This run uses the ASAP7 PDK with modified .lib files. The gates' delay, capacitance and power values were changed, so the results differ from those of the original ASAP7. The other PDK files (.lef, .gds, wire RC) are unchanged.

## src/rtl/keypad_pkg.sv

```systemverilog
// Shared types, constants and helpers for the 4x4 keypad scanner.
package keypad_pkg;

    localparam int unsigned SCAN_DIV_DEF     = 10_000;
    localparam int unsigned DEBOUNCE_CNT_DEF = 100_000;
    localparam int unsigned REPEAT_DELAY_DEF = 5_000_000;
    localparam int unsigned REPEAT_RATE_DEF  = 1_000_000;

    localparam int unsigned ROWS = 4;
    localparam int unsigned COLS = 4;

    typedef logic [1:0] state_t;

    localparam state_t ST_SCAN      = 2'd0;
    localparam state_t ST_DEB_PRESS = 2'd1;
    localparam state_t ST_HELD      = 2'd2;
    localparam state_t ST_DEB_REL   = 2'd3;

    // Nibble i holds the hex code for key {r,c} = i; '*' -> E, '#' -> F.
    localparam logic [63:0] KEY_MAP = 64'hDF0E_C987_B654_A321;

    typedef struct packed {
        logic       valid;
        logic [1:0] idx;
    } row_hit_t;

    function automatic logic [3:0] key_lookup(input logic [1:0] r, input logic [1:0] c);
        logic [5:0] base;
        base = {r, c, 2'b00};
        return KEY_MAP[base +: 4];
    endfunction

    // Exactly one row low is a candidate key; none or several low is ignored.
    function automatic row_hit_t decode_row(input logic [3:0] rows);
        row_hit_t hit;
        hit = '0;
        case (rows)
            4'b1110: hit = '{valid: 1'b1, idx: 2'd0};
            4'b1101: hit = '{valid: 1'b1, idx: 2'd1};
            4'b1011: hit = '{valid: 1'b1, idx: 2'd2};
            4'b0111: hit = '{valid: 1'b1, idx: 2'd3};
            default: hit = '0;
        endcase
        return hit;
    endfunction

endpackage

```

## src/rtl/keypad_sync.sv

```systemverilog
// Two-flop synchronizer for the asynchronous, pulled-up keypad rows.
module keypad_sync (
    input  logic       clk,
    input  logic       rst_n,
    input  logic [3:0] d,
    output logic [3:0] q
);

    logic [3:0] meta;

    always_ff @(posedge clk) begin
        if (!rst_n) begin
            meta <= 4'b1111;
            q    <= 4'b1111;
        end else begin
            meta <= d;
            q    <= meta;
        end
    end

endmodule

```

## src/rtl/keypad_scanner.sv

```systemverilog
// 4x4 keypad scan FSM with press/release debounce and a one-cycle key strobe.
// Optional auto-repeat while a key is held: define KEYPAD_AUTOREPEAT_EN.
module keypad_scanner
    import keypad_pkg::*;
#(
    parameter int unsigned SCAN_DIV     = SCAN_DIV_DEF,
    parameter int unsigned DEBOUNCE_CNT = DEBOUNCE_CNT_DEF,
    parameter int unsigned REPEAT_DELAY = REPEAT_DELAY_DEF,
    parameter int unsigned REPEAT_RATE  = REPEAT_RATE_DEF
) (
    input  logic       clk,
    input  logic       rst_n,
    input  logic       ena,
    input  logic [3:0] row_in,
    output logic [3:0] col_out,
    output logic [3:0] key_code,
    output logic       key_valid,
    output logic       key_held
);

    localparam int unsigned DIV_W = $clog2(SCAN_DIV);
    localparam int unsigned DEB_W = $clog2(DEBOUNCE_CNT + 1);

    if (SCAN_DIV < 4 || DEBOUNCE_CNT < 2 || REPEAT_DELAY < 1 || REPEAT_RATE < 1) begin : g_param_err
        $error("keypad_scanner: parameter out of range");
    end

    logic [3:0]       rows_s;
    state_t           state_q, state_d;
    logic [1:0]       c_q, c_d;
    logic [1:0]       row_q, row_d;
    logic [DIV_W-1:0] div_q, div_d;
    logic [DEB_W-1:0] deb_q, deb_d;
    logic [3:0]       col_out_d;
    logic [3:0]       key_code_d;
    logic             key_valid_d;
    logic             key_held_d;
    logic             rep_fire;

    keypad_sync u_sync (
        .clk   (clk),
        .rst_n (rst_n),
        .d     (row_in),
        .q     (rows_s)
    );

`ifdef KEYPAD_AUTOREPEAT_EN
    localparam int unsigned REP_MAX = (REPEAT_DELAY > REPEAT_RATE) ? REPEAT_DELAY : REPEAT_RATE;
    localparam int unsigned REP_W   = $clog2(REP_MAX + 1);

    logic [REP_W-1:0] rep_q;
    logic [REP_W-1:0] rep_lim;
    logic             rep_phase_q;

    // First repeat waits REPEAT_DELAY, later ones REPEAT_RATE.
    assign rep_lim  = rep_phase_q ? REP_W'(REPEAT_RATE - 1) : REP_W'(REPEAT_DELAY - 1);
    assign rep_fire = ena && (state_q == ST_HELD) && (rows_s != 4'b1111) && (rep_q >= rep_lim);

    // Repeat timer: runs in HELD, frozen in DEB_REL, cleared elsewhere.
    always_ff @(posedge clk) begin
        if (!rst_n || !ena) begin
            rep_q       <= '0;
            rep_phase_q <= 1'b0;
        end else if (state_q != ST_HELD && state_q != ST_DEB_REL) begin
            rep_q       <= '0;
            rep_phase_q <= 1'b0;
        end else if (rep_fire) begin
            rep_q       <= '0;
            rep_phase_q <= 1'b1;
        end else if (state_q == ST_HELD && rows_s != 4'b1111 && rep_q != REP_W'(REP_MAX)) begin
            rep_q <= rep_q + REP_W'(1);
        end
    end
`else
    assign rep_fire = 1'b0;
`endif

    // State and registered outputs.
    always_ff @(posedge clk) begin
        if (!rst_n) begin
            state_q   <= ST_SCAN;
            c_q       <= 2'd0;
            row_q     <= 2'd0;
            div_q     <= '0;
            deb_q     <= '0;
            col_out   <= 4'b1110;
            key_code  <= 4'h0;
            key_valid <= 1'b0;
            key_held  <= 1'b0;
        end else begin
            state_q   <= state_d;
            c_q       <= c_d;
            row_q     <= row_d;
            div_q     <= div_d;
            deb_q     <= deb_d;
            col_out   <= col_out_d;
            key_code  <= key_code_d;
            key_valid <= key_valid_d;
            key_held  <= key_held_d;
        end
    end

    // Next-state and output decode.
    always_comb begin
        logic             sample_pt;
        logic             deb_last;
        logic [DEB_W-1:0] deb_inc;
        logic [3:0]       row_mask;
        row_hit_t         hit;

        state_d     = state_q;
        c_d         = c_q;
        row_d       = row_q;
        div_d       = div_q;
        deb_d       = deb_q;
        key_code_d  = key_code;
        key_valid_d = 1'b0;
        key_held_d  = 1'b0;
        col_out_d   = col_out;

        sample_pt = (div_q == DIV_W'(SCAN_DIV - 1));
        deb_last  = (deb_q == DEB_W'(DEBOUNCE_CNT - 1));
        deb_inc   = (deb_q == DEB_W'(DEBOUNCE_CNT)) ? deb_q : deb_q + DEB_W'(1);
        row_mask  = ~(4'b0001 << row_q);
        hit       = decode_row(rows_s);

        case (state_q)
            ST_SCAN: begin
                div_d = sample_pt ? '0 : div_q + DIV_W'(1);
                if (sample_pt) begin
                    if (hit.valid) begin
                        state_d = ST_DEB_PRESS;
                        row_d   = hit.idx;
                        deb_d   = '0;
                    end else begin
                        c_d = c_q + 2'd1;
                    end
                end
            end
            ST_DEB_PRESS: begin
                div_d = '0;
                if (rows_s == row_mask) begin
                    if (deb_last) begin
                        state_d     = ST_HELD;
                        key_code_d  = key_lookup(row_q, c_q);
                        key_valid_d = 1'b1;
                        deb_d       = '0;
                    end else begin
                        deb_d = deb_inc;
                    end
                end else begin
                    state_d = ST_SCAN;
                    deb_d   = '0;
                end
            end
            ST_HELD: begin
                div_d = '0;
                if (rows_s == 4'b1111) begin
                    state_d = ST_DEB_REL;
                    deb_d   = '0;
                end else if (rep_fire) begin
                    key_valid_d = 1'b1;
                end
            end
            ST_DEB_REL: begin
                div_d = '0;
                if (rows_s == 4'b1111) begin
                    if (deb_last) begin
                        state_d = ST_SCAN;
                        c_d     = c_q + 2'd1;
                        deb_d   = '0;
                    end else begin
                        deb_d = deb_inc;
                    end
                end else begin
                    state_d = ST_HELD;
                    deb_d   = '0;
                end
            end
            default: begin
                state_d = ST_SCAN;
                div_d   = '0;
                deb_d   = '0;
            end
        endcase

        // Disable parks the scanner on column 0 but keeps the last key code.
        if (!ena) begin
            state_d     = ST_SCAN;
            c_d         = 2'd0;
            div_d       = '0;
            deb_d       = '0;
            key_valid_d = 1'b0;
        end

        key_held_d = (state_d == ST_HELD) || (state_d == ST_DEB_REL);
        col_out_d  = ~(4'b0001 << c_d);
    end

endmodule

```

## config.mk

```make
export PLATFORM = asap7
export DESIGN_NAME = keypad_scanner
export DESIGN_NICKNAME = d
export VERILOG_FILES = /design/src/rtl/keypad_pkg.sv /design/src/rtl/keypad_sync.sv /design/src/rtl/keypad_scanner.sv
export SDC_FILE = /design/constraint.sdc
export NUM_CORES = 1
export LEC_CHECK = 0
export BUFFER_PORTS_ARGS = -buffer_cell BUFx2_ASAP7_75t_R
export CAP_MARGIN = 15
export CORE_MARGIN = 1.2
export CORE_UTILIZATION = 54
export CORNER = WC
export DETAILED_ROUTE_END_ITERATION = 12
export PLACE_DENSITY = 0.74
export SLEW_MARGIN = 20
export SYNTH_ARGS = -nofsm -noshare
export SYNTH_HDL_FRONTEND = slang
export SYNTH_SLANG_ARGS = --single-unit
export WC_NLDM_LIB_FILES = /design/modified/asap7sc7p5t_AO_RVT_SS_nldm_211120.lib /design/modified/asap7sc7p5t_INVBUF_RVT_SS_nldm_220122.lib /design/modified/asap7sc7p5t_OA_RVT_SS_nldm_211120.lib /design/modified/asap7sc7p5t_SIMPLE_RVT_SS_nldm_211120.lib /design/modified/asap7sc7p5t_SEQ_RVT_SS_nldm_220123.lib
```

## constraint.sdc

```tcl
# times in ps, capacitances in fF
create_clock -name clk -period 1193 [get_ports clk]
set_input_delay 119.3 -clock clk [delete_from_list [all_inputs] [get_ports clk]]
set_output_delay 119.3 -clock clk [all_outputs]
set_load 1 [all_outputs]
```

## asap7_excerpts/config.mk

```make
# From asap7/config.mk (excerpt)
# A value set with ?= is a default, which the design's own settings replace.
export DONT_USE_CELLS          = *x1p*_ASAP7* *xp*_ASAP7*
export DONT_USE_CELLS          += SDF* ICG*
export PLACE_DENSITY ?= 0.60
export MIN_ROUTING_LAYER       ?= M2
export MIN_CLK_ROUTING_LAYER   ?= M4
export MAX_ROUTING_LAYER       ?= M7
```

## asap7_excerpts/tech.lef

```lef
# From asap7/lef/asap7_tech_1x_201209.lef (excerpt)
LAYER M2
  TYPE ROUTING ;
  DIRECTION HORIZONTAL ;
  WIDTH 0.018 ;
  PITCH 0.045 0.036 ;
END M2
LAYER M3
  TYPE ROUTING ;
  DIRECTION VERTICAL ;
  PITCH 0.036 ;
  WIDTH 0.018 ;
END M3
LAYER M4
  TYPE ROUTING ;
  DIRECTION HORIZONTAL ;
  PITCH 0.048 ;
  WIDTH 0.024 ;
END M4
LAYER M5
  TYPE ROUTING ;
  DIRECTION VERTICAL ;
  PITCH 0.048 ;
  WIDTH 0.024 ;
END M5
LAYER M6
  TYPE ROUTING ;
  DIRECTION HORIZONTAL ;
  PITCH 0.064 ;
  WIDTH 0.032 ;
END M6
LAYER M7
  TYPE ROUTING ;
  DIRECTION VERTICAL ;
  PITCH 0.064 ;
  WIDTH 0.032 ;
  TYPE ROUTING ;
  DIRECTION VERTICAL ;
END M7
# From asap7/lef/asap7sc7p5t_28_R_1x_220121a.lef (excerpt)
SITE asap7sc7p5t
  CLASS CORE ;
  SIZE 0.054 BY 0.270 ;
END asap7sc7p5t
```

## asap7_excerpts/setRC.tcl

```tcl
# From asap7/setRC.tcl (excerpt)
# kohm/um and fF/um, for estimates until the routed wires are extracted.
set_layer_rc -layer M2 -resistance 4.62311E-02 -capacitance 1.84542E-01
set_layer_rc -layer M3 -resistance 3.63251E-02 -capacitance 1.53955E-01
set_layer_rc -layer M4 -resistance 2.03083E-02 -capacitance 1.89434E-01
set_layer_rc -layer M5 -resistance 1.93005E-02 -capacitance 1.71593E-01
set_layer_rc -layer M6 -resistance 1.18619E-02 -capacitance 1.76146E-01
set_layer_rc -layer M7 -resistance 1.25311E-02 -capacitance 1.47030E-01
set_wire_rc -signal -resistance 3.23151E-02 -capacitance 1.73323E-01
set_wire_rc -clock -resistance 5.13971E-02 -capacitance 1.44549E-01
```

## asap7_excerpts/modified/cells.lib

```liberty
/* Modified .lib (not the original ASAP7 values) */
/* An excerpt, not the whole library; the values are the modified ones that the flow read. Cells:
   for some kinds of gate, the type with the most total area after synthesis of run 1. Some cells of
   the worst setup path after layout of run 1 are included. Delay tables are given for some arcs of
   that path, cut to the rows and columns near its slews and loads. Where several tables fit an
   arc's edges, the slowest sets its delay; tables that set no delay on this path are left out. The
   other tables are samples, cut to their first index points. All files have the units and
   conditions of the first. Everything else is left out. */
/* /design/modified/asap7sc7p5t_AO_RVT_SS_nldm_211120.lib (modified) */
library (asap7sc7p5t_AO_RVT_SS_nldm_211120) {
  delay_model : table_lookup;
  capacitive_load_unit (1,ff);
  leakage_power_unit : "1pW";
  time_unit : "1ps";
  voltage_unit : "1V";
  nom_voltage : 0.63;
  lu_table_template (delay_template_7x7_x1) {
    variable_1 : input_net_transition;
    variable_2 : total_output_net_capacitance;
  }
  cell (AO21x1_ASAP7_75t_R) {
    area : 0.08748;
    leakage_power () {
      value : 1547.7;
    }
    pin (Y) {
      direction : output;
      function : "(A1 * A2) + (B)";
    }
    pin (A1) {
      direction : input;
      capacitance : 0.545376;
      rise_capacitance : 0.545376;
      fall_capacitance : 0.537484;
    }
    pin (A2) {
      direction : input;
      capacitance : 0.559947;
      rise_capacitance : 0.559695;
      fall_capacitance : 0.559947;
    }
    pin (B) {
      direction : input;
      capacitance : 0.560889;
      rise_capacitance : 0.556861;
      fall_capacitance : 0.560889;
    }
  }
  cell (AOI211x1_ASAP7_75t_R) {
    area : 0.17496;
    pin (Y) {
      direction : output;
      function : "(!A1 * !B * !C) + (!A2 * !B * !C)";
      timing () {
        related_pin : "B";
        timing_sense : negative_unate;
        timing_type : combinational;
        when : "(!A1 * A2 * !C)";
        cell_rise (delay_template_7x7_x1) {
          index_1 ("40, 80");
          index_2 ("0.72, 1.44, 2.88");
          values ( \
            "20.3467, 26.0653, 36.5916", \
            "24.278, 31.2224, 43.238" \
          );
        }
      }
    }
    pin (A1) {
      direction : input;
      capacitance : 0.806375;
      rise_capacitance : 0.803622;
      fall_capacitance : 0.806375;
    }
    pin (A2) {
      direction : input;
      capacitance : 0.893434;
      rise_capacitance : 0.883363;
      fall_capacitance : 0.893434;
    }
    pin (B) {
      direction : input;
      capacitance : 0.869323;
      rise_capacitance : 0.860065;
      fall_capacitance : 0.869323;
    }
    pin (C) {
      direction : input;
      capacitance : 0.958674;
      rise_capacitance : 0.958674;
      fall_capacitance : 0.955651;
    }
  }
}
/* /design/modified/asap7sc7p5t_INVBUF_RVT_SS_nldm_220122.lib (modified) */
library (asap7sc7p5t_INVBUF_RVT_SS_nldm_211120) {
  lu_table_template (delay_template_7x7_x1) {
    variable_1 : input_net_transition;
    variable_2 : total_output_net_capacitance;
  }
  cell (BUFx2_ASAP7_75t_R) {
    area : 0.0729;
    leakage_power () {
      value : 1225.84;
    }
    pin (Y) {
      direction : output;
      function : "A";
      timing () {
        related_pin : "A";
        timing_sense : positive_unate;
        timing_type : combinational;
        cell_rise (delay_template_7x7_x1) {
          index_1 ("5, 10");
          index_2 ("1.44, 2.88, 5.76");
          values ( \
            "13.668, 16.6347, 22.0446", \
            "14.7304, 17.7103, 23.0646" \
          );
        }
      }
    }
    pin (A) {
      direction : input;
      capacitance : 0.541955;
      rise_capacitance : 0.541955;
      fall_capacitance : 0.541821;
    }
  }
  cell (INVx1_ASAP7_75t_R) {
    area : 0.04374;
    leakage_power () {
      value : 530.369;
    }
    pin (Y) {
      direction : output;
      function : "!A";
      timing () {
        related_pin : "A";
        timing_sense : negative_unate;
        timing_type : combinational;
        cell_rise (delay_template_7x7_x1) {
          index_1 ("5, 10, 20");
          index_2 ("0.72, 1.44, 2.88");
          values ( \
            "6.65714, 9.79761, 15.9987", \
            "7.84269, 11.0048, 17.213", \
            "10.1907, 13.4193, 19.6415" \
          );
        }
      }
    }
    pin (A) {
      direction : input;
      capacitance : 0.416712;
      rise_capacitance : 0.416712;
      fall_capacitance : 0.416241;
    }
  }
}
/* /design/modified/asap7sc7p5t_OA_RVT_SS_nldm_211120.lib (modified) */
library (asap7sc7p5t_OA_RVT_SS_nldm_211120) {
  lu_table_template (delay_template_7x7_x1) {
    variable_1 : input_net_transition;
    variable_2 : total_output_net_capacitance;
  }
  power_lut_template (power_template_7x7_x1) {
    variable_1 : input_transition_time;
    variable_2 : total_output_net_capacitance;
  }
  cell (OA211x2_ASAP7_75t_R) {
    area : 0.11664;
    leakage_power () {
      value : 2603.88;
    }
    pin (Y) {
      direction : output;
      function : "(A1 * B * C) + (A2 * B * C)";
      timing () {
        related_pin : "C";
        timing_sense : positive_unate;
        timing_type : combinational;
        when : "(A1 * A2 * B)";
        cell_fall (delay_template_7x7_x1) {
          index_1 ("40, 80");
          index_2 ("1.44, 2.88");
          values ( \
            "72.4161, 79.1109", \
            "88.5272, 95.1376" \
          );
        }
      }
      internal_power () {
        related_pin : "C";
        when : "(!A1 * A2 * B)";
        rise_power (power_template_7x7_x1) {
          index_1 ("5, 10, 20");
          index_2 ("1.44, 2.88");
          values ( \
            "0.132668, 0.136144", \
            "0.132044, 0.135531", \
            "0.130945, 0.134709" \
          );
        }
      }
    }
    pin (A1) {
      direction : input;
      capacitance : 0.461568;
      rise_capacitance : 0.459055;
      fall_capacitance : 0.461568;
    }
    pin (A2) {
      direction : input;
      capacitance : 0.491031;
      rise_capacitance : 0.491031;
      fall_capacitance : 0.490572;
    }
    pin (B) {
      direction : input;
      capacitance : 0.372241;
      rise_capacitance : 0.372241;
      fall_capacitance : 0.367134;
    }
    pin (C) {
      direction : input;
      capacitance : 0.382659;
      rise_capacitance : 0.382659;
      fall_capacitance : 0.375634;
    }
  }
}
/* /design/modified/asap7sc7p5t_SIMPLE_RVT_SS_nldm_211120.lib (modified) */
library (asap7sc7p5t_SIMPLE_RVT_SS_nldm_211120) {
  lu_table_template (delay_template_7x7_x1) {
    variable_1 : input_net_transition;
    variable_2 : total_output_net_capacitance;
  }
  power_lut_template (power_template_7x7_x1) {
    variable_1 : input_transition_time;
    variable_2 : total_output_net_capacitance;
  }
  cell (AND3x1_ASAP7_75t_R) {
    area : 0.08748;
    leakage_power () {
      value : 1191.16;
    }
    pin (Y) {
      direction : output;
      function : "(A * B * C)";
      timing () {
        related_pin : "A";
        timing_sense : positive_unate;
        timing_type : combinational;
        cell_rise (delay_template_7x7_x1) {
          index_1 ("5, 10");
          index_2 ("0.72, 1.44, 2.88");
          values ( \
            "23.3014, 27.5402, 34.894", \
            "24.1809, 28.3948, 35.7696" \
          );
        }
      }
    }
    pin (A) {
      direction : input;
      capacitance : 0.510261;
      rise_capacitance : 0.508753;
      fall_capacitance : 0.510261;
    }
    pin (B) {
      direction : input;
      capacitance : 0.475354;
      rise_capacitance : 0.475354;
      fall_capacitance : 0.466845;
    }
    pin (C) {
      direction : input;
      capacitance : 0.474619;
      rise_capacitance : 0.474619;
      fall_capacitance : 0.464466;
    }
  }
  cell (NAND2x1_ASAP7_75t_R) {
    area : 0.08748;
    leakage_power () {
      value : 775.124;
    }
    pin (Y) {
      direction : output;
      function : "(!A) + (!B)";
      timing () {
        related_pin : "A";
        timing_sense : negative_unate;
        timing_type : combinational;
        cell_rise (delay_template_7x7_x1) {
          index_1 ("5, 10, 20");
          index_2 ("0.72, 1.44, 2.88");
          values ( \
            "14.3414, 18.8888, 27.7922", \
            "15.9167, 20.5032, 29.4434", \
            "19.3061, 23.8648, 32.8053" \
          );
        }
      }
      internal_power () {
        related_pin : "B";
        rise_power (power_template_7x7_x1) {
          index_1 ("5, 10");
          index_2 ("0.72, 1.44");
          values ( \
            "0.0851587, 0.0878224", \
            "0.0816613, 0.0849965" \
          );
        }
      }
    }
    pin (A) {
      direction : input;
      capacitance : 0.721421;
      rise_capacitance : 0.721421;
      fall_capacitance : 0.696088;
    }
    pin (B) {
      direction : input;
      capacitance : 0.721066;
      rise_capacitance : 0.720995;
      fall_capacitance : 0.721066;
    }
  }
  cell (NOR2x1_ASAP7_75t_R) {
    area : 0.08748;
    leakage_power () {
      value : 1311.95;
    }
    pin (Y) {
      direction : output;
      function : "(!A * !B)";
      timing () {
        related_pin : "B";
        timing_sense : negative_unate;
        timing_type : combinational;
        cell_fall (delay_template_7x7_x1) {
          index_1 ("40, 80, 160");
          index_2 ("11.52, 23.04, 46.08");
          values ( \
            "46.3401, 80.3071, 148.054", \
            "55.7062, 89.6328, 157.201", \
            "74.6963, 108.998, 175.363" \
          );
        }
      }
    }
    pin (A) {
      direction : input;
      capacitance : 0.761566;
      rise_capacitance : 0.739605;
      fall_capacitance : 0.761566;
    }
    pin (B) {
      direction : input;
      capacitance : 0.77408;
      rise_capacitance : 0.77408;
      fall_capacitance : 0.772684;
    }
  }
  cell (OR3x1_ASAP7_75t_R) {
    area : 0.08748;
    leakage_power () {
      value : 925.34;
    }
    pin (Y) {
      direction : output;
      function : "(A) + (B) + (C)";
    }
    pin (A) {
      direction : input;
      capacitance : 0.516228;
      rise_capacitance : 0.516228;
      fall_capacitance : 0.515533;
    }
    pin (B) {
      direction : input;
      capacitance : 0.480249;
      rise_capacitance : 0.47405;
      fall_capacitance : 0.480249;
    }
    pin (C) {
      direction : input;
      capacitance : 0.480739;
      rise_capacitance : 0.472341;
      fall_capacitance : 0.480739;
    }
  }
  cell (OR4x1_ASAP7_75t_R) {
    area : 0.10206;
    pin (Y) {
      direction : output;
      function : "(A) + (B) + (C) + (D)";
      timing () {
        related_pin : "A";
        timing_sense : positive_unate;
        timing_type : combinational;
        cell_fall (delay_template_7x7_x1) {
          index_1 ("40, 80, 160");
          index_2 ("1.44, 2.88, 5.76");
          values ( \
            "51.4616, 59.6316, 73.177", \
            "59.7061, 68.0065, 81.5864", \
            "71.2475, 79.8131, 93.8628" \
          );
        }
      }
    }
    pin (A) {
      direction : input;
      capacitance : 0.520749;
      rise_capacitance : 0.520749;
      fall_capacitance : 0.5181;
    }
    pin (B) {
      direction : input;
      capacitance : 0.479287;
      rise_capacitance : 0.473272;
      fall_capacitance : 0.479287;
    }
    pin (C) {
      direction : input;
      capacitance : 0.475502;
      rise_capacitance : 0.46807;
      fall_capacitance : 0.475502;
    }
    pin (D) {
      direction : input;
      capacitance : 0.493449;
      rise_capacitance : 0.484374;
      fall_capacitance : 0.493449;
    }
  }
  cell (XOR2x2_ASAP7_75t_R) {
    area : 0.16038;
    leakage_power () {
      value : 3785.26;
    }
    pin (Y) {
      direction : output;
      function : "(A * !B) + (!A * B)";
      timing () {
        related_pin : "A";
        timing_sense : positive_unate;
        timing_type : combinational;
        when : "!B";
        cell_rise (delay_template_7x7_x1) {
          index_1 ("5, 10");
          index_2 ("1.44, 2.88");
          values ( \
            "29.1569, 34.5461", \
            "30.4426, 35.8203" \
          );
        }
      }
    }
    pin (A) {
      direction : input;
      capacitance : 0.872673;
      rise_capacitance : 0.807012;
      fall_capacitance : 0.872673;
    }
    pin (B) {
      direction : input;
      capacitance : 0.928191;
      rise_capacitance : 0.928191;
      fall_capacitance : 0.919947;
    }
  }
}
/* /design/modified/asap7sc7p5t_SEQ_RVT_SS_nldm_220123.lib (modified) */
library (asap7sc7p5t_SEQ_RVT_SS_nldm_220123) {
  lu_table_template (delay_template_7x7) {
    variable_1 : input_net_transition;
    variable_2 : total_output_net_capacitance;
  }
  power_lut_template (passive_power_template_7x1) {
    variable_1 : input_transition_time;
  }
  cell (DFFHQNx1_ASAP7_75t_R) {
    area : 0.2916;
    leakage_power () {
      value : 4187.16;
    }
    pin (QN) {
      direction : output;
      function : "IQN";
      timing () {
        related_pin : "CLK";
        timing_sense : non_unate;
        timing_type : rising_edge;
        cell_fall (delay_template_7x7) {
          index_1 ("20, 40, 80, 160");
          index_2 ("2.88, 5.76");
          values ( \
            "102.464, 122.85", \
            "109.772, 130.162", \
            "121.141, 141.529", \
            "137.104, 157.493" \
          );
        }
      }
    }
    pin (CLK) {
      direction : input;
      capacitance : 0.473436;
      rise_capacitance : 0.473361;
      fall_capacitance : 0.473436;
      internal_power () {
        when : "(!D * !QN)";
        fall_power (passive_power_template_7x1) {
          index_1 ("5, 10, 20");
          values ( \
            "0.365555, 0.363851, 0.360533" \
          );
        }
      }
    }
    pin (D) {
      direction : input;
      capacitance : 0.55621;
      rise_capacitance : 0.55621;
      fall_capacitance : 0.549776;
    }
    ff (IQN,IQNN) {
      clocked_on : "CLK";
      next_state : "!D";
    }
  }
}
```

# results with the modified .lib
# Cells and area after synthesis of run 1, for the excerpt's cell types
[synth_cell_usage]
columns = ["lib_cell", "n", "total_area_um2"]
rows = [
  ["DFFHQNx1", 54, 15.746],
  ["NAND2x1", 28, 2.449],
  ["OA211x2", 16, 1.866],
  ["AND3x1", 21, 1.837],
  ["BUFx2", 25, 1.822],
  ["INVx1", 35, 1.531],
  ["OR3x1", 13, 1.137],
  ["NOR2x1", 12, 1.050],
  ["OR4x1", 10, 1.021],
  ["AO21x1", 10, 0.875],
  ["XOR2x2", 4, 0.642],
  ["AOI211x1", 1, 0.175],
  ["other types (19)", 89, 10.031],
  ["all cells", 318, 40.182],
]

# Cell delays on the worst setup path of the routed design of run 1
# Extracted parasitics: loads include the wires, and delays are computed at the effective capacitance, not at the whole load.
[layout_launch]
path_type = "register to register"
launch_clk_at_ps = 49.0
[layout_path_arcs]
columns = ["lib_cell", "pins", "edges", "input_wire_delay_ps", "input_transition_ps", "load_fF", "arc_delay_ps", "t_out_ps"]
rows = [
  ["DFFHQNx1", "CLK -> QN", "rise -> fall", 0.0, 46.4, 4.43, 122.4, 171.3],
  ["OR4x1", "A -> Y", "fall -> fall", 0.4, 77.4, 2.07, 62.8, 234.4],
  ["OR4x1", "C -> Y", "fall -> fall", 0.1, 30.9, 3.55, 65.2, 299.8],
  ["AOI211x1", "B -> Y", "fall -> rise", 0.7, 42.8, 2.01, 30.6, 331.1],
  ["NOR2x1", "B -> Y", "rise -> fall", 0.1, 45.2, 16.80, 61.8, 393.0],
  ["AO32x1", "B1 -> Y", "fall -> fall", 1.5, 115.2, 8.76, 86.9, 481.4],
  ["OA211x2", "C -> Y", "fall -> fall", 1.7, 78.6, 0.69, 84.5, 567.6],
]
[layout_path_end]
arrival_time_ps = 567.7
required_ps = 1241.4
setup_slack_ps = 673.7

# results with the modified .lib
==> results of run 1 <==
[final timing paths]
check / from / endpoint / slack, ps / depth (start not counted)
min reg2reg: u_sync.meta[3] / u_sync.q[3] / 65 / 1
max: div_q[0] / deb_q[7] / 674 / 6
min: u_sync.meta[3] / u_sync.q[3] / 65 / 1
max reg2reg: div_q[0] / deb_q[7] / 674 / 6
[kinds of logic after synthesis]
kind of cell	after synthesis	synth area share [%]
xor+xnor	6	2.39
buf+inv	63	9.14
compound gates	63	18.6
flops	54	39.2
simple gates	132	30.7
[cell type report]
| type | count | area (µm²) | share of cell area (%) |
|---|---|---|---|
| Timing Repair Buffer | 16 | 1.17 | 2.77 |
| Tap cell | 62 | 1.81 | 4.29 |
| Clock inverter | 3 | 0.802 | 1.90 |
| Multi-Input combinational cell | 201 | 20.8 | 49.2 |
| Clock buffer | 5 | 0.365 | 0.864 |
| Inverter | 35 | 1.53 | 3.63 |
| Sequential cell | 54 | 15.7 | 37.3 |
[power groups by stage]
stage / Sequential, mW / Combinational [mW] / Clock (mW)
2_1_floorplan: 0.0361 / 0.00252 / 0
3_5_place_dp: 0.0362 / 0.00272 / 0
3_3_place_gp: 0.0362 / 0.00271 / 0
4_1_cts: 0.0347 / 0.00273 / 0.0205
6_report: 0.0347 / 0.00272 / 0.0203
5_1_grt: 0.0347 / 0.00287 / 0.0216
[stage by stage]
stage          util, %  worst slack (ps)  total power [mW]
2_1_floorplan        -               778            0.0386
3_3_place_gp      57.4               693            0.0389
3_5_place_dp      57.4               681            0.0389
4_1_cts           59.1               676            0.0580
5_1_grt           59.1               661            0.0592
6_report          59.1               674            0.0578
[worst max-delay path, delay by kind of cell, from the launching register on]
family | cells | cell delay (ps)
AO/OA/AOI/OAI | 3 | 202
flip-flops | 1 | 122
AND/OR/NAND/NOR | 3 | 190
[per-layer routing]
metal / GRT usage (%) / share of wire (%)
M5: 1.05 / 1.5
M6: 0 / 0
M2: 13.6 / 43
M4: 1.70 / 5.8
M7: 0 / 0
M3: 12.8 / 50
[synthesized netlist by cell type (all sizes together)]
cell | instances | area [µm²]
OAI21 | 16 | 1.87
OAI22 | 1 | 0.146
NAND3 | 1 | 0.160
XNOR2 | 2 | 0.321
NOR2 | 12 | 1.05
AND2 | 16 | 1.40
AND3 | 21 | 1.84
INV | 35 | 1.53
AND5 | 6 | 0.700
AOI21 | 1 | 0.117
AO22 | 1 | 0.131
AOI22 | 2 | 0.292
OA21 | 8 | 0.816
AOI211 | 1 | 0.175
OA211 | 16 | 1.87
NAND2 | 28 | 2.45
AO221 | 1 | 0.146
AO31 | 3 | 0.700
OR2 | 12 | 1.05
NOR3 | 2 | 0.321
AND4 | 6 | 0.612
OR5 | 5 | 0.583
AO32 | 3 | 0.350
DFFHQN | 54 | 15.7
XOR2 | 4 | 0.642
OR4 | 10 | 1.02
OR3 | 13 | 1.14
BUF | 28 | 2.14
AO21 | 10 | 0.875
[registers in the layout, summed over array words and instances, names as in the netlist]
register / flops
key_valid: 1
row_q: 2
u_sync.meta: 4
key_code: 4
key_held: 1
state_q: 1
col_out: 4
u_sync.q: 4
deb_q: 17
c_q: 2
div_q: 14
[cell usage in the layout (no fill, tap or decap), drive strengths merged]
master and n:
AOI22 2, AOI21 1, OR4 10, OA21 8
AND2 16, OR5 5, OAI22 1, NOR3 2
AND3 21, AND5 6, AO221 1, BUF 21
CKINVDC 2, NAND2 28, OA211 16, AO21 10
AO22 1, OAI21 16, NOR2 12, AOI211 1
NAND3 1, OR3 13, OR2 12, XOR2 4
AO32 3, INV 36, XNOR2 2, AO31 3
DFFHQN 54, AND4 6
==> impl_metrics.py, run 1 <==
metrics = {
    "status": {
        "status": "completed",
    },
    "drt": {
        "drtPass1Iterations": 4,
        "drcViolationCount": 0,
        "wirelength_um": 585,
        "routedWlPerCell_um": 1.56,
        "vias": 2590,
        "routed-wl-m3_um": 291,
        "route.m4.wl_um": 34,
        "wl_m2_um": 249,
        "drtAntennaViolNets": 0,
        "avgViaCountPerCell": 6.89,
        "dr.first_iter.drc_count": 37,
    },
    "logic_synthesis": {
        "ys_warn_count": 1,
        "avgSynthCellArea_um2": 0.126,
        "synth_cell_types": 31,
        "syn-cell-area_um2": 40.2,
        "ys_seq_elements": 54,
        "seq_area_frac_synth_pct": 39.2,
        "syn_nets": 325,
        "netlist_instances": 318,
    },
    "finish": {
        "layout-drive-gt1-share_pct": 27.1,
        "postLayoutCellArea_um2": 42.2,
        "finalNonFillerCells": 376,
        "nets": 320,
        "antenna_cells": 0,
        "area_delta_synth_final_pct": 4.97,
        "fillers": 395,
    },
    "sta": {
        "finalMaxSlewViolations": 0,
        "finClkSkew_ps": 7.01,
        "post-route-min-period_ps": 519,
        "fin_crit_sh_pct": 43.5,
        "hold_viol": 0,
        "fmax_mhz": 1930,
        "tightest_slew_ps": 156,
        "slew-limit-headroom_pct": 51.3,
        "worst_hold_slack_ps": 64.5,
        "setup_viol": 0,
        "rsz0062_at_grt": "false",
        "finalSetupTns_ps": 0,
    },
    "worst_hold_path": {
        "min_path_type": "reg -> reg",
    },
    "clock_network": {
        "postCtsSetupRepairBufs": 0,
        "clk_pin_slew_ps": 49,
        "clock_sinks": 54,
        "cts_tree": "built",
        "max-clock-path-buffers": 2,
        "root_buffer": "BUFx2",
        "clk_latency_ps": 51,
        "cts_resized": 0,
        "hold_buffers": 0,
        "cts_made_buffers": 5,
        "h-tree-depth": 2,
    },
    "placement": {
        "portBuffers": 16,
        "gp_congestion": 0.536,
        "place_hpwl_um": 440,
        "dpl-instance-area_um2": 41.0,
        "dp_cells": 368,
    },
    "global_routing": {
        "grt_max_degree": 22,
        "grt_pass1_vias": 2401,
        "grtUsageTotal_pct": 6.04,
        "grt_pass1_wl_mm": 1.01,
        "overflow": 0,
    },
    "floorplanning": {
        "rows": 31,
        "ios": 17,
        "coreArea_um2": 71.4,
        "die_w_um": 11.0,
        "start_util_pct": 56.3,
        "die_h_um": 11.0,
        "die_area_um2": 122,
    },
    "power_and_ir_drop": {
        "leakagePower_nw": 531,
        "pwr-share-comb_pct": 4.7,
        "peakVddDrop_mv": 0.549,
        "p_sw_mw": 0.0169,
        "power_density_nw_per_um2": 1370,
        "p_seq_share_pct": 60.1,
        "clkPwrFrac_pct": 35.2,
        "cellInternalPower_mw": 0.0403,
        "p_sw_share_pct": 29.2,
    },
    "critical_path": {
        "worstSetupEndpointType": "register",
        "crit_required_ps": 1241,
        "cp_max_fo": 21,
        "slowest_delay_ps": 122,
        "cp_slowest_cell": "DFFHQNx1",
        "worstPathArrival_ps": 568,
        "crit_chain": "OR4x1, OR4x1, AOI211x1, NOR2x1, AO32x1, OA211x2",
        "path_class": "reg -> reg",
        "crit_path_frequent_cell": "OR4x1",
        "critPathLaunchType": "register",
    },
    "flow_run": {
        "maxCapViolations": 0,
    },
}
Power figures use the tool's default switching activity.
==> run 2, diff against run 1 <==
--- a/config.mk
+++ b/config.mk
@@ -5,13 +5,14 @@
 export SDC_FILE = /design/constraint.sdc
 export NUM_CORES = 1
 export LEC_CHECK = 0
+export ABC_AREA = 1
 export BUFFER_PORTS_ARGS = -buffer_cell BUFx2_ASAP7_75t_R
 export CAP_MARGIN = 15
 export CORE_MARGIN = 1.2
 export CORE_UTILIZATION = 54
 export CORNER = WC
 export DETAILED_ROUTE_END_ITERATION = 12
-export PLACE_DENSITY = 0.74
+export PLACE_DENSITY = 0.73
 export SLEW_MARGIN = 20
 export SYNTH_ARGS = -nofsm -noshare
 export SYNTH_HDL_FRONTEND = slang
==> constraint.sdc (replaced) <==
# times in ps, capacitances in fF
create_clock -name clk -period 510 [get_ports clk]
set_input_delay 51 -clock clk [delete_from_list [all_inputs] [get_ports clk]]
set_output_delay 51 -clock clk [all_outputs]
set_load 1 [all_outputs]
# results with the modified .lib
==> impl_metrics.py, run 2 <==
metrics = {
    "status": {
        "status": "completed",
    },
    "drt": {
        "drtPass1Iterations": 4,
        "wl_m2_um": 279,
        "drcViolationCount": 0,
        "route.m4.wl_um": 29,
        "routed-wl-m3_um": 342,
        "wirelength_um": 666,
        "dr.first_iter.drc_count": 54,
        "routedWlPerCell_um": 1.32,
        "drtAntennaViolNets": 0,
        "avgViaCountPerCell": 5.70,
        "vias": 2871,
    },
    "finish": {
        "area_delta_synth_final_pct": 7.37,
        "largestRegisters": "deb_q (17), div_q (14)",
        "layout_common_cells": "NOR2x1, INVx1, DFFHQNx1, BUFx2, NOR3x1",
        "nets": 442,
        "largest_register": "deb_q",
        "layout-drive-gt1-share_pct": 22.2,
        "layout.cells.most_common": "NOR2x1",
        "largest_reg_flops": 17,
        "antenna_cells": 0,
    },
    "floorplanning": {
        "die_area_um2": 142,
        "coreArea_um2": 86.8,
        "die_h_um": 11.9,
        "ios": 17,
        "start_util_pct": 56.6,
        "die_w_um": 11.9,
        "rows": 34,
    },
    "logic_synthesis": {
        "synthArstFlopShare_pct": 0,
        "synth_cell_types": 29,
        "netlist_instances": 413,
        "ys_seq_elements": 54,
        "avgSynthCellArea_um2": 0.119,
        "synth_top_area_share_pct": 32.1,
        "ys_warn_count": 1,
        "synth_flop_cell": "DFFHQNx1",
        "synth_most_common_cell": "NOR2x1",
        "seq_area_frac_synth_pct": 32.1,
        "yosysTopAreaCell": "DFFHQNx1",
        "syn_nets": 420,
        "synth_area_leaders": "DFFHQNx1, NOR2x1, INVx1",
        "ys_top_cells_by_count": "NOR2x1, INVx1, DFFHQNx1, NOR3x1, AND3x1",
        "syn-cell-area_um2": 49.1,
    },
    "critical_path": {
        "worstPathArrival_ps": 396,
        "r2r-start": "deb_q[1]",
        "rr_worst_depth": 12,
        "critPathLaunchType": "register",
        "worstSetupEndpointType": "register",
        "r2r_setup_slack_ps": 142,
        "path_class": "reg -> reg",
        "endpoint": "deb_q[14]",
        "cp_max_fo": 12,
        "crit_required_ps": 537,
        "crit_start": "deb_q[1]",
        "rr_endpoint": "deb_q[14]",
    },
    "sta": {
        "post-route-min-period_ps": 368,
        "finalMaxSlewViolations": 0,
        "fmax_mhz": 2720,
        "rsz0062_at_grt": "false",
        "hold_viol": 0,
        "setup_viol": 0,
        "finalSetupTns_ps": 0,
        "finClkSkew_ps": 6.10,
        "tightest_slew_ps": 147,
        "fin_crit_sh_pct": 72.2,
        "worst_slack_ps": 142,
        "slew-limit-headroom_pct": 54.0,
    },
    "clock_network": {
        "cts_tree": "built",
        "cts_resized": 0,
        "max-clock-path-buffers": 2,
        "cts_made_buffers": 5,
        "clock_sinks": 54,
        "clk_pin_slew_ps": 42,
        "h-tree-depth": 2,
        "clk_latency_ps": 48,
        "root_buffer": "BUFx2",
    },
    "power_and_ir_drop": {
        "leakagePower_nw": 620,
        "peakVddDrop_mv": 1.19,
        "power_density_nw_per_um2": 2480,
    },
    "placement": {
        "dpl_worst_slack_ps": 149,
        "gp_congestion": 0.545,
        "place_hpwl_um": 536,
        "portBuffers": 16,
    },
    "global_routing": {
        "grt_max_degree": 16,
        "overflow": 0,
        "grt_pass1_vias": 2901,
        "grtUsageTotal_pct": 6.24,
        "grt_pass1_wl_mm": 1.18,
    },
    "worst_hold_path": {
        "min_path_type": "in -> reg",
    },
    "flow_run": {
        "maxCapViolations": 0,
    },
}
-- run 2: changes by cell type after synthesis, moves of 16 or more --
cell	change
BUFx2	-20
INVx1	+46
NOR2x1	+91
NOR3x1	+18
OAI21x1	-16
-- run 2: final cells by class --
type	instances	area [µm²]
Timing Repair Buffer	21	1.53
Fill cell	472	34.1
Sequential cell	54	15.7
Inverter	99	4.65
Tap cell	68	1.98
Clock inverter	2	0.131
Multi-Input combinational cell	254	28.2
Clock buffer	6	0.481
-- run 2: stage by stage --
step	power (mW)	cell area (µm²)	hold slack (ps)	std cells	util, %
3_3_place_gp	0.0914	51.8	60.4	492	59.7
2_1_floorplan	0.0903	49.1	46.0	413	-
3_5_place_dp	0.0915	51.8	60.8	492	59.7
6_report	0.131	52.7	4.28	504	60.7
4_1_cts	0.132	52.7	4.07	504	60.7
5_1_grt	0.135	52.7	2.34	504	60.7
-- run 2: what timing repair did --
action / in CTS / in global routing
hold buffers: 4 / 0
hold endpoints to repair: 4 / 0
setup buffers: 0 / 0
-- run 2: critical path: stages, from the launching register on --
cell	delay (ps)
DFFHQNx1	121
NOR2x2	21
NAND2x2	28
NOR3x1	20
NAND2x2	23
INVx2	13
NOR2x1	8
INVx1	11
NOR2x2	33
INVx2	27
AOI21x1	18
NOR2x1	13
NOR2x2	8
-- run 2: how the worst min path moves through the flow --
stage,depth (start not counted),start,endpoint,slack (ps)
5_1_grt,2,rst_n,u_sync.q[0],2
3_5_place_dp,3,row_in[2],u_sync.meta[2],61
3_3_place_gp,3,row_in[2],u_sync.meta[2],60
6_report,2,rst_n,u_sync.q[2],4
4_1_cts,2,rst_n,u_sync.q[2],4
2_1_floorplan,2,row_in[0],u_sync.meta[0],46
-- run 2: cells by family after synthesis --
| logic type | after synthesis | synth area share (%) |
|---|---|---|
| AO/OA/AOI/OAI | 41 | 10.8 |
| XOR/XNOR | 9 | 2.97 |
| buffers and inverters | 105 | 10.5 |
| flip-flops | 54 | 32.1 |
| AND/OR/NAND/NOR | 204 | 43.7 |
-- run 2: power breakdown --
part	total [mW]	internal [mW]	leakage, nW	switching [mW]
clock network	0.0423	0.0117	5.62	0.0306
logic	0.00773	0.00248	422	0.00482
registers	0.0808	0.0799	192	0.000634
total	0.131	0.0941	620	0.0361
-- run 2: metal layers --
metal  up-vias  GRT usage [%]  part of all wire, %
M7           -              0                    0
M6           0              0                    0
M5           0           1.24                  2.0
M4          15           1.66                  4.4
M3          65           13.7                   51
M2        1496           13.4                   42
M1        1295              -                    -
==> run 3, diff against run 2 <==
--- a/config.mk
+++ b/config.mk
@@ -5,14 +5,14 @@
 export SDC_FILE = /design/constraint.sdc
 export NUM_CORES = 1
 export LEC_CHECK = 0
-export ABC_AREA = 1
+export ABC_AREA = 0
 export BUFFER_PORTS_ARGS = -buffer_cell BUFx2_ASAP7_75t_R
 export CAP_MARGIN = 15
 export CORE_MARGIN = 1.2
 export CORE_UTILIZATION = 54
 export CORNER = WC
 export DETAILED_ROUTE_END_ITERATION = 12
-export PLACE_DENSITY = 0.73
+export PLACE_DENSITY = 0.74
 export SLEW_MARGIN = 20
 export SYNTH_ARGS = -nofsm -noshare
 export SYNTH_HDL_FRONTEND = slang
==> constraint.sdc (replaced) <==
# times in ps, capacitances in fF
create_clock -name clk -period 370 [get_ports clk]
set_input_delay 37 -clock clk [delete_from_list [all_inputs] [get_ports clk]]
set_output_delay 37 -clock clk [all_outputs]
set_load 1 [all_outputs]
# results with the modified .lib
==> impl_metrics.py, run 3 (same netlist as run 1, synthesis figures left out) <==
metrics = {
    "sta": {
        "post-route-min-period_ps": 371,
        "fin_crit_sh_pct": 100,
        "setup_viol": 4,
        "worst_slack_ps": -1.03,
        "tightest_slew_ps": 109,
        "slew-limit-headroom_pct": 66.1,
        "fmax_mhz": 2700,
        "finalMaxSlewViolations": 0,
        "hold_viol": 0,
        "rsz0062_at_grt": "true",
        "finClkSkew_ps": 6.77,
    },
    "critical_path": {
        "r2r_setup_slack_ps": -1,
        "critPathLaunchType": "register",
        "crit_start": "div_q[2]",
        "path_class": "reg -> reg",
        "crit_path_frequent_cell": "OR4x1",
        "cp_slowest_cell": "DFFHQNx1",
        "crit_required_ps": 397,
        "cp_max_fo": 3,
        "crit_chain": "OR4x1, OR4x1, BUFx2, NOR3x1, AO32x1, XNOR2x2, NAND3x1",
        "r2r-start": "div_q[2]",
        "worstPathArrival_ps": 398,
        "critPathTopFamily": "simple AND/OR/NAND/NOR gates",
        "worstSetupEndpointType": "register",
        "crit_buf_inv": 1,
        "slowest_delay_ps": 95,
    },
    "drt": {
        "drtPass1Iterations": 4,
        "vias": 2868,
        "drtAntennaViolNets": 0,
        "drcViolationCount": 0,
        "wirelength_um": 661,
        "dr.first_iter.drc_count": 93,
        "routedWlPerCell_um": 1.53,
        "avgViaCountPerCell": 6.64,
    },
    "finish": {
        "layout.cells.most_common": "BUFx2",
        "area_delta_synth_final_pct": 15.8,
        "layout-drive-gt1-share_pct": 38.1,
        "layout_common_cells": "BUFx2, DFFHQNx1, INVx1, NAND2x1, AND3x1",
        "fin_util_pct": 65.1,
        "largest_reg_flops": 17,
        "finalNonFillerCells": 432,
        "largest_register": "deb_q",
        "nets": 376,
        "largestRegisters": "deb_q (17), div_q (14)",
        "antenna_cells": 0,
        "fillers": 398,
    },
    "placement": {
        "portBuffers": 16,
        "gp_congestion": 0.576,
        "dpl_worst_slack_ps": -4.98,
        "dp_cells": 415,
        "place_hpwl_um": 483,
    },
    "clock_network": {
        "root_buffer": "BUFx2",
        "cts_made_buffers": 5,
        "clk_latency_ps": 49,
        "h-tree-depth": 2,
        "clock_sinks": 54,
        "max-clock-path-buffers": 2,
        "clk_pin_slew_ps": 45,
        "cts_tree": "built",
    },
    "worst_hold_path": {
        "hp-start": "rst_n",
        "min_path_type": "in -> reg",
    },
    "power_and_ir_drop": {
        "power_density_nw_per_um2": 4380,
        "leakagePower_nw": 603,
        "pwr-share-comb_pct": 5.5,
        "cellInternalPower_mw": 0.152,
        "p_sw_mw": 0.0509,
        "p_sw_share_pct": 25.0,
        "clkPwrFrac_pct": 40.1,
        "p_seq_share_pct": 54.4,
        "peakVddDrop_mv": 1.77,
    },
    "floorplanning": {
        "die_h_um": 11.0,
        "coreArea_um2": 71.4,
        "die_w_um": 11.0,
        "ios": 17,
        "rows": 31,
        "start_util_pct": 56.3,
        "die_area_um2": 122,
    },
    "global_routing": {
        "overflow": 0,
        "grt_pass1_vias": 2638,
        "grt_pass1_wl_mm": 1.12,
        "grtUsageTotal_pct": 6.74,
        "grt_max_degree": 21,
    },
    "status": {
        "violations": "negative setup slack",
        "status": "finished with violations",
    },
    "flow_run": {
        "maxCapViolations": 0,
    },
}
-- run 3: changes by cell type in the layout (fill, tap and decap cells not counted), moves of 16 or more --
cell / change
NOR2x1: -91
NOR3x1: -18
INVx1: -47
BUFx2: +40
OAI21x1: +16
-- run 3: final timing paths --
kind,endpoint,cells after the start
max,col_out[1],7
min reg2reg,u_sync.q[1],1
max reg2reg,col_out[1],7
min,u_sync.q[1],3
-- run 3: power groups by stage --
stage / Clock, mW / Sequential [mW] / Combinational [mW]
2_1_floorplan: 0 / 0.116 / 0.00734
3_3_place_gp: 0 / 0.116 / 0.00999
3_5_place_dp: 0 / 0.116 / 0.0101
4_1_cts: 0.0825 / 0.111 / 0.0110
5_1_grt: 0.0858 / 0.111 / 0.0118
6_report: 0.0817 / 0.111 / 0.0113
-- run 3: final cells by class --
class	count	area (µm²)	share of cell area, %
Clock buffer	7	0.919	1.97
Clock inverter	1	0.0875	0.188
Inverter	35	1.53	3.29
Multi-Input combinational cell	201	20.8	44.6
Sequential cell	54	15.7	33.8
Tap cell	62	1.81	3.89
Timing Repair Buffer	72	5.67	12.2
-- run 3: routing by layer --
metal / routed length (µm) / GRT usage, % / vias up
M1: - / - / 1189
M2: 267 / 15.2 / 1536
M3: 331 / 13.9 / 129
M4: 50 / 1.99 / 14
M5: 12 / 1.52 / 0
M6: 0 / 0 / 0
M7: 0 / 0 / -
-- run 3: metrics by stage --
step	cell area, µm²	setup TNS, ps	hold slack, ps	total power [mW]
after detailed placement	44.7	-8.75	60.0	0.126
after CTS	46.2	-13.7	9.61	0.204
final	46.5	-1.89	11.2	0.204
after global placement	44.7	-0.229	59.1	0.126
after global routing	46.5	-164	8.70	0.209
after floorplan	40.2	-561	46.3	0.123
-- run 3: tightest hold or removal path: stages --
cell and delay (ps):
BUFx2 11, BUFx2 23, NAND2x1 14
-- run 3: repair_timing --
action,4_1_cts,5_1_grt
pin swaps,10,7
resized for setup,1,4
setup buffers,2,3
hold buffers,5,0
endpoints found under the hold margin,8,0
endpoints found under the setup margin,15,18
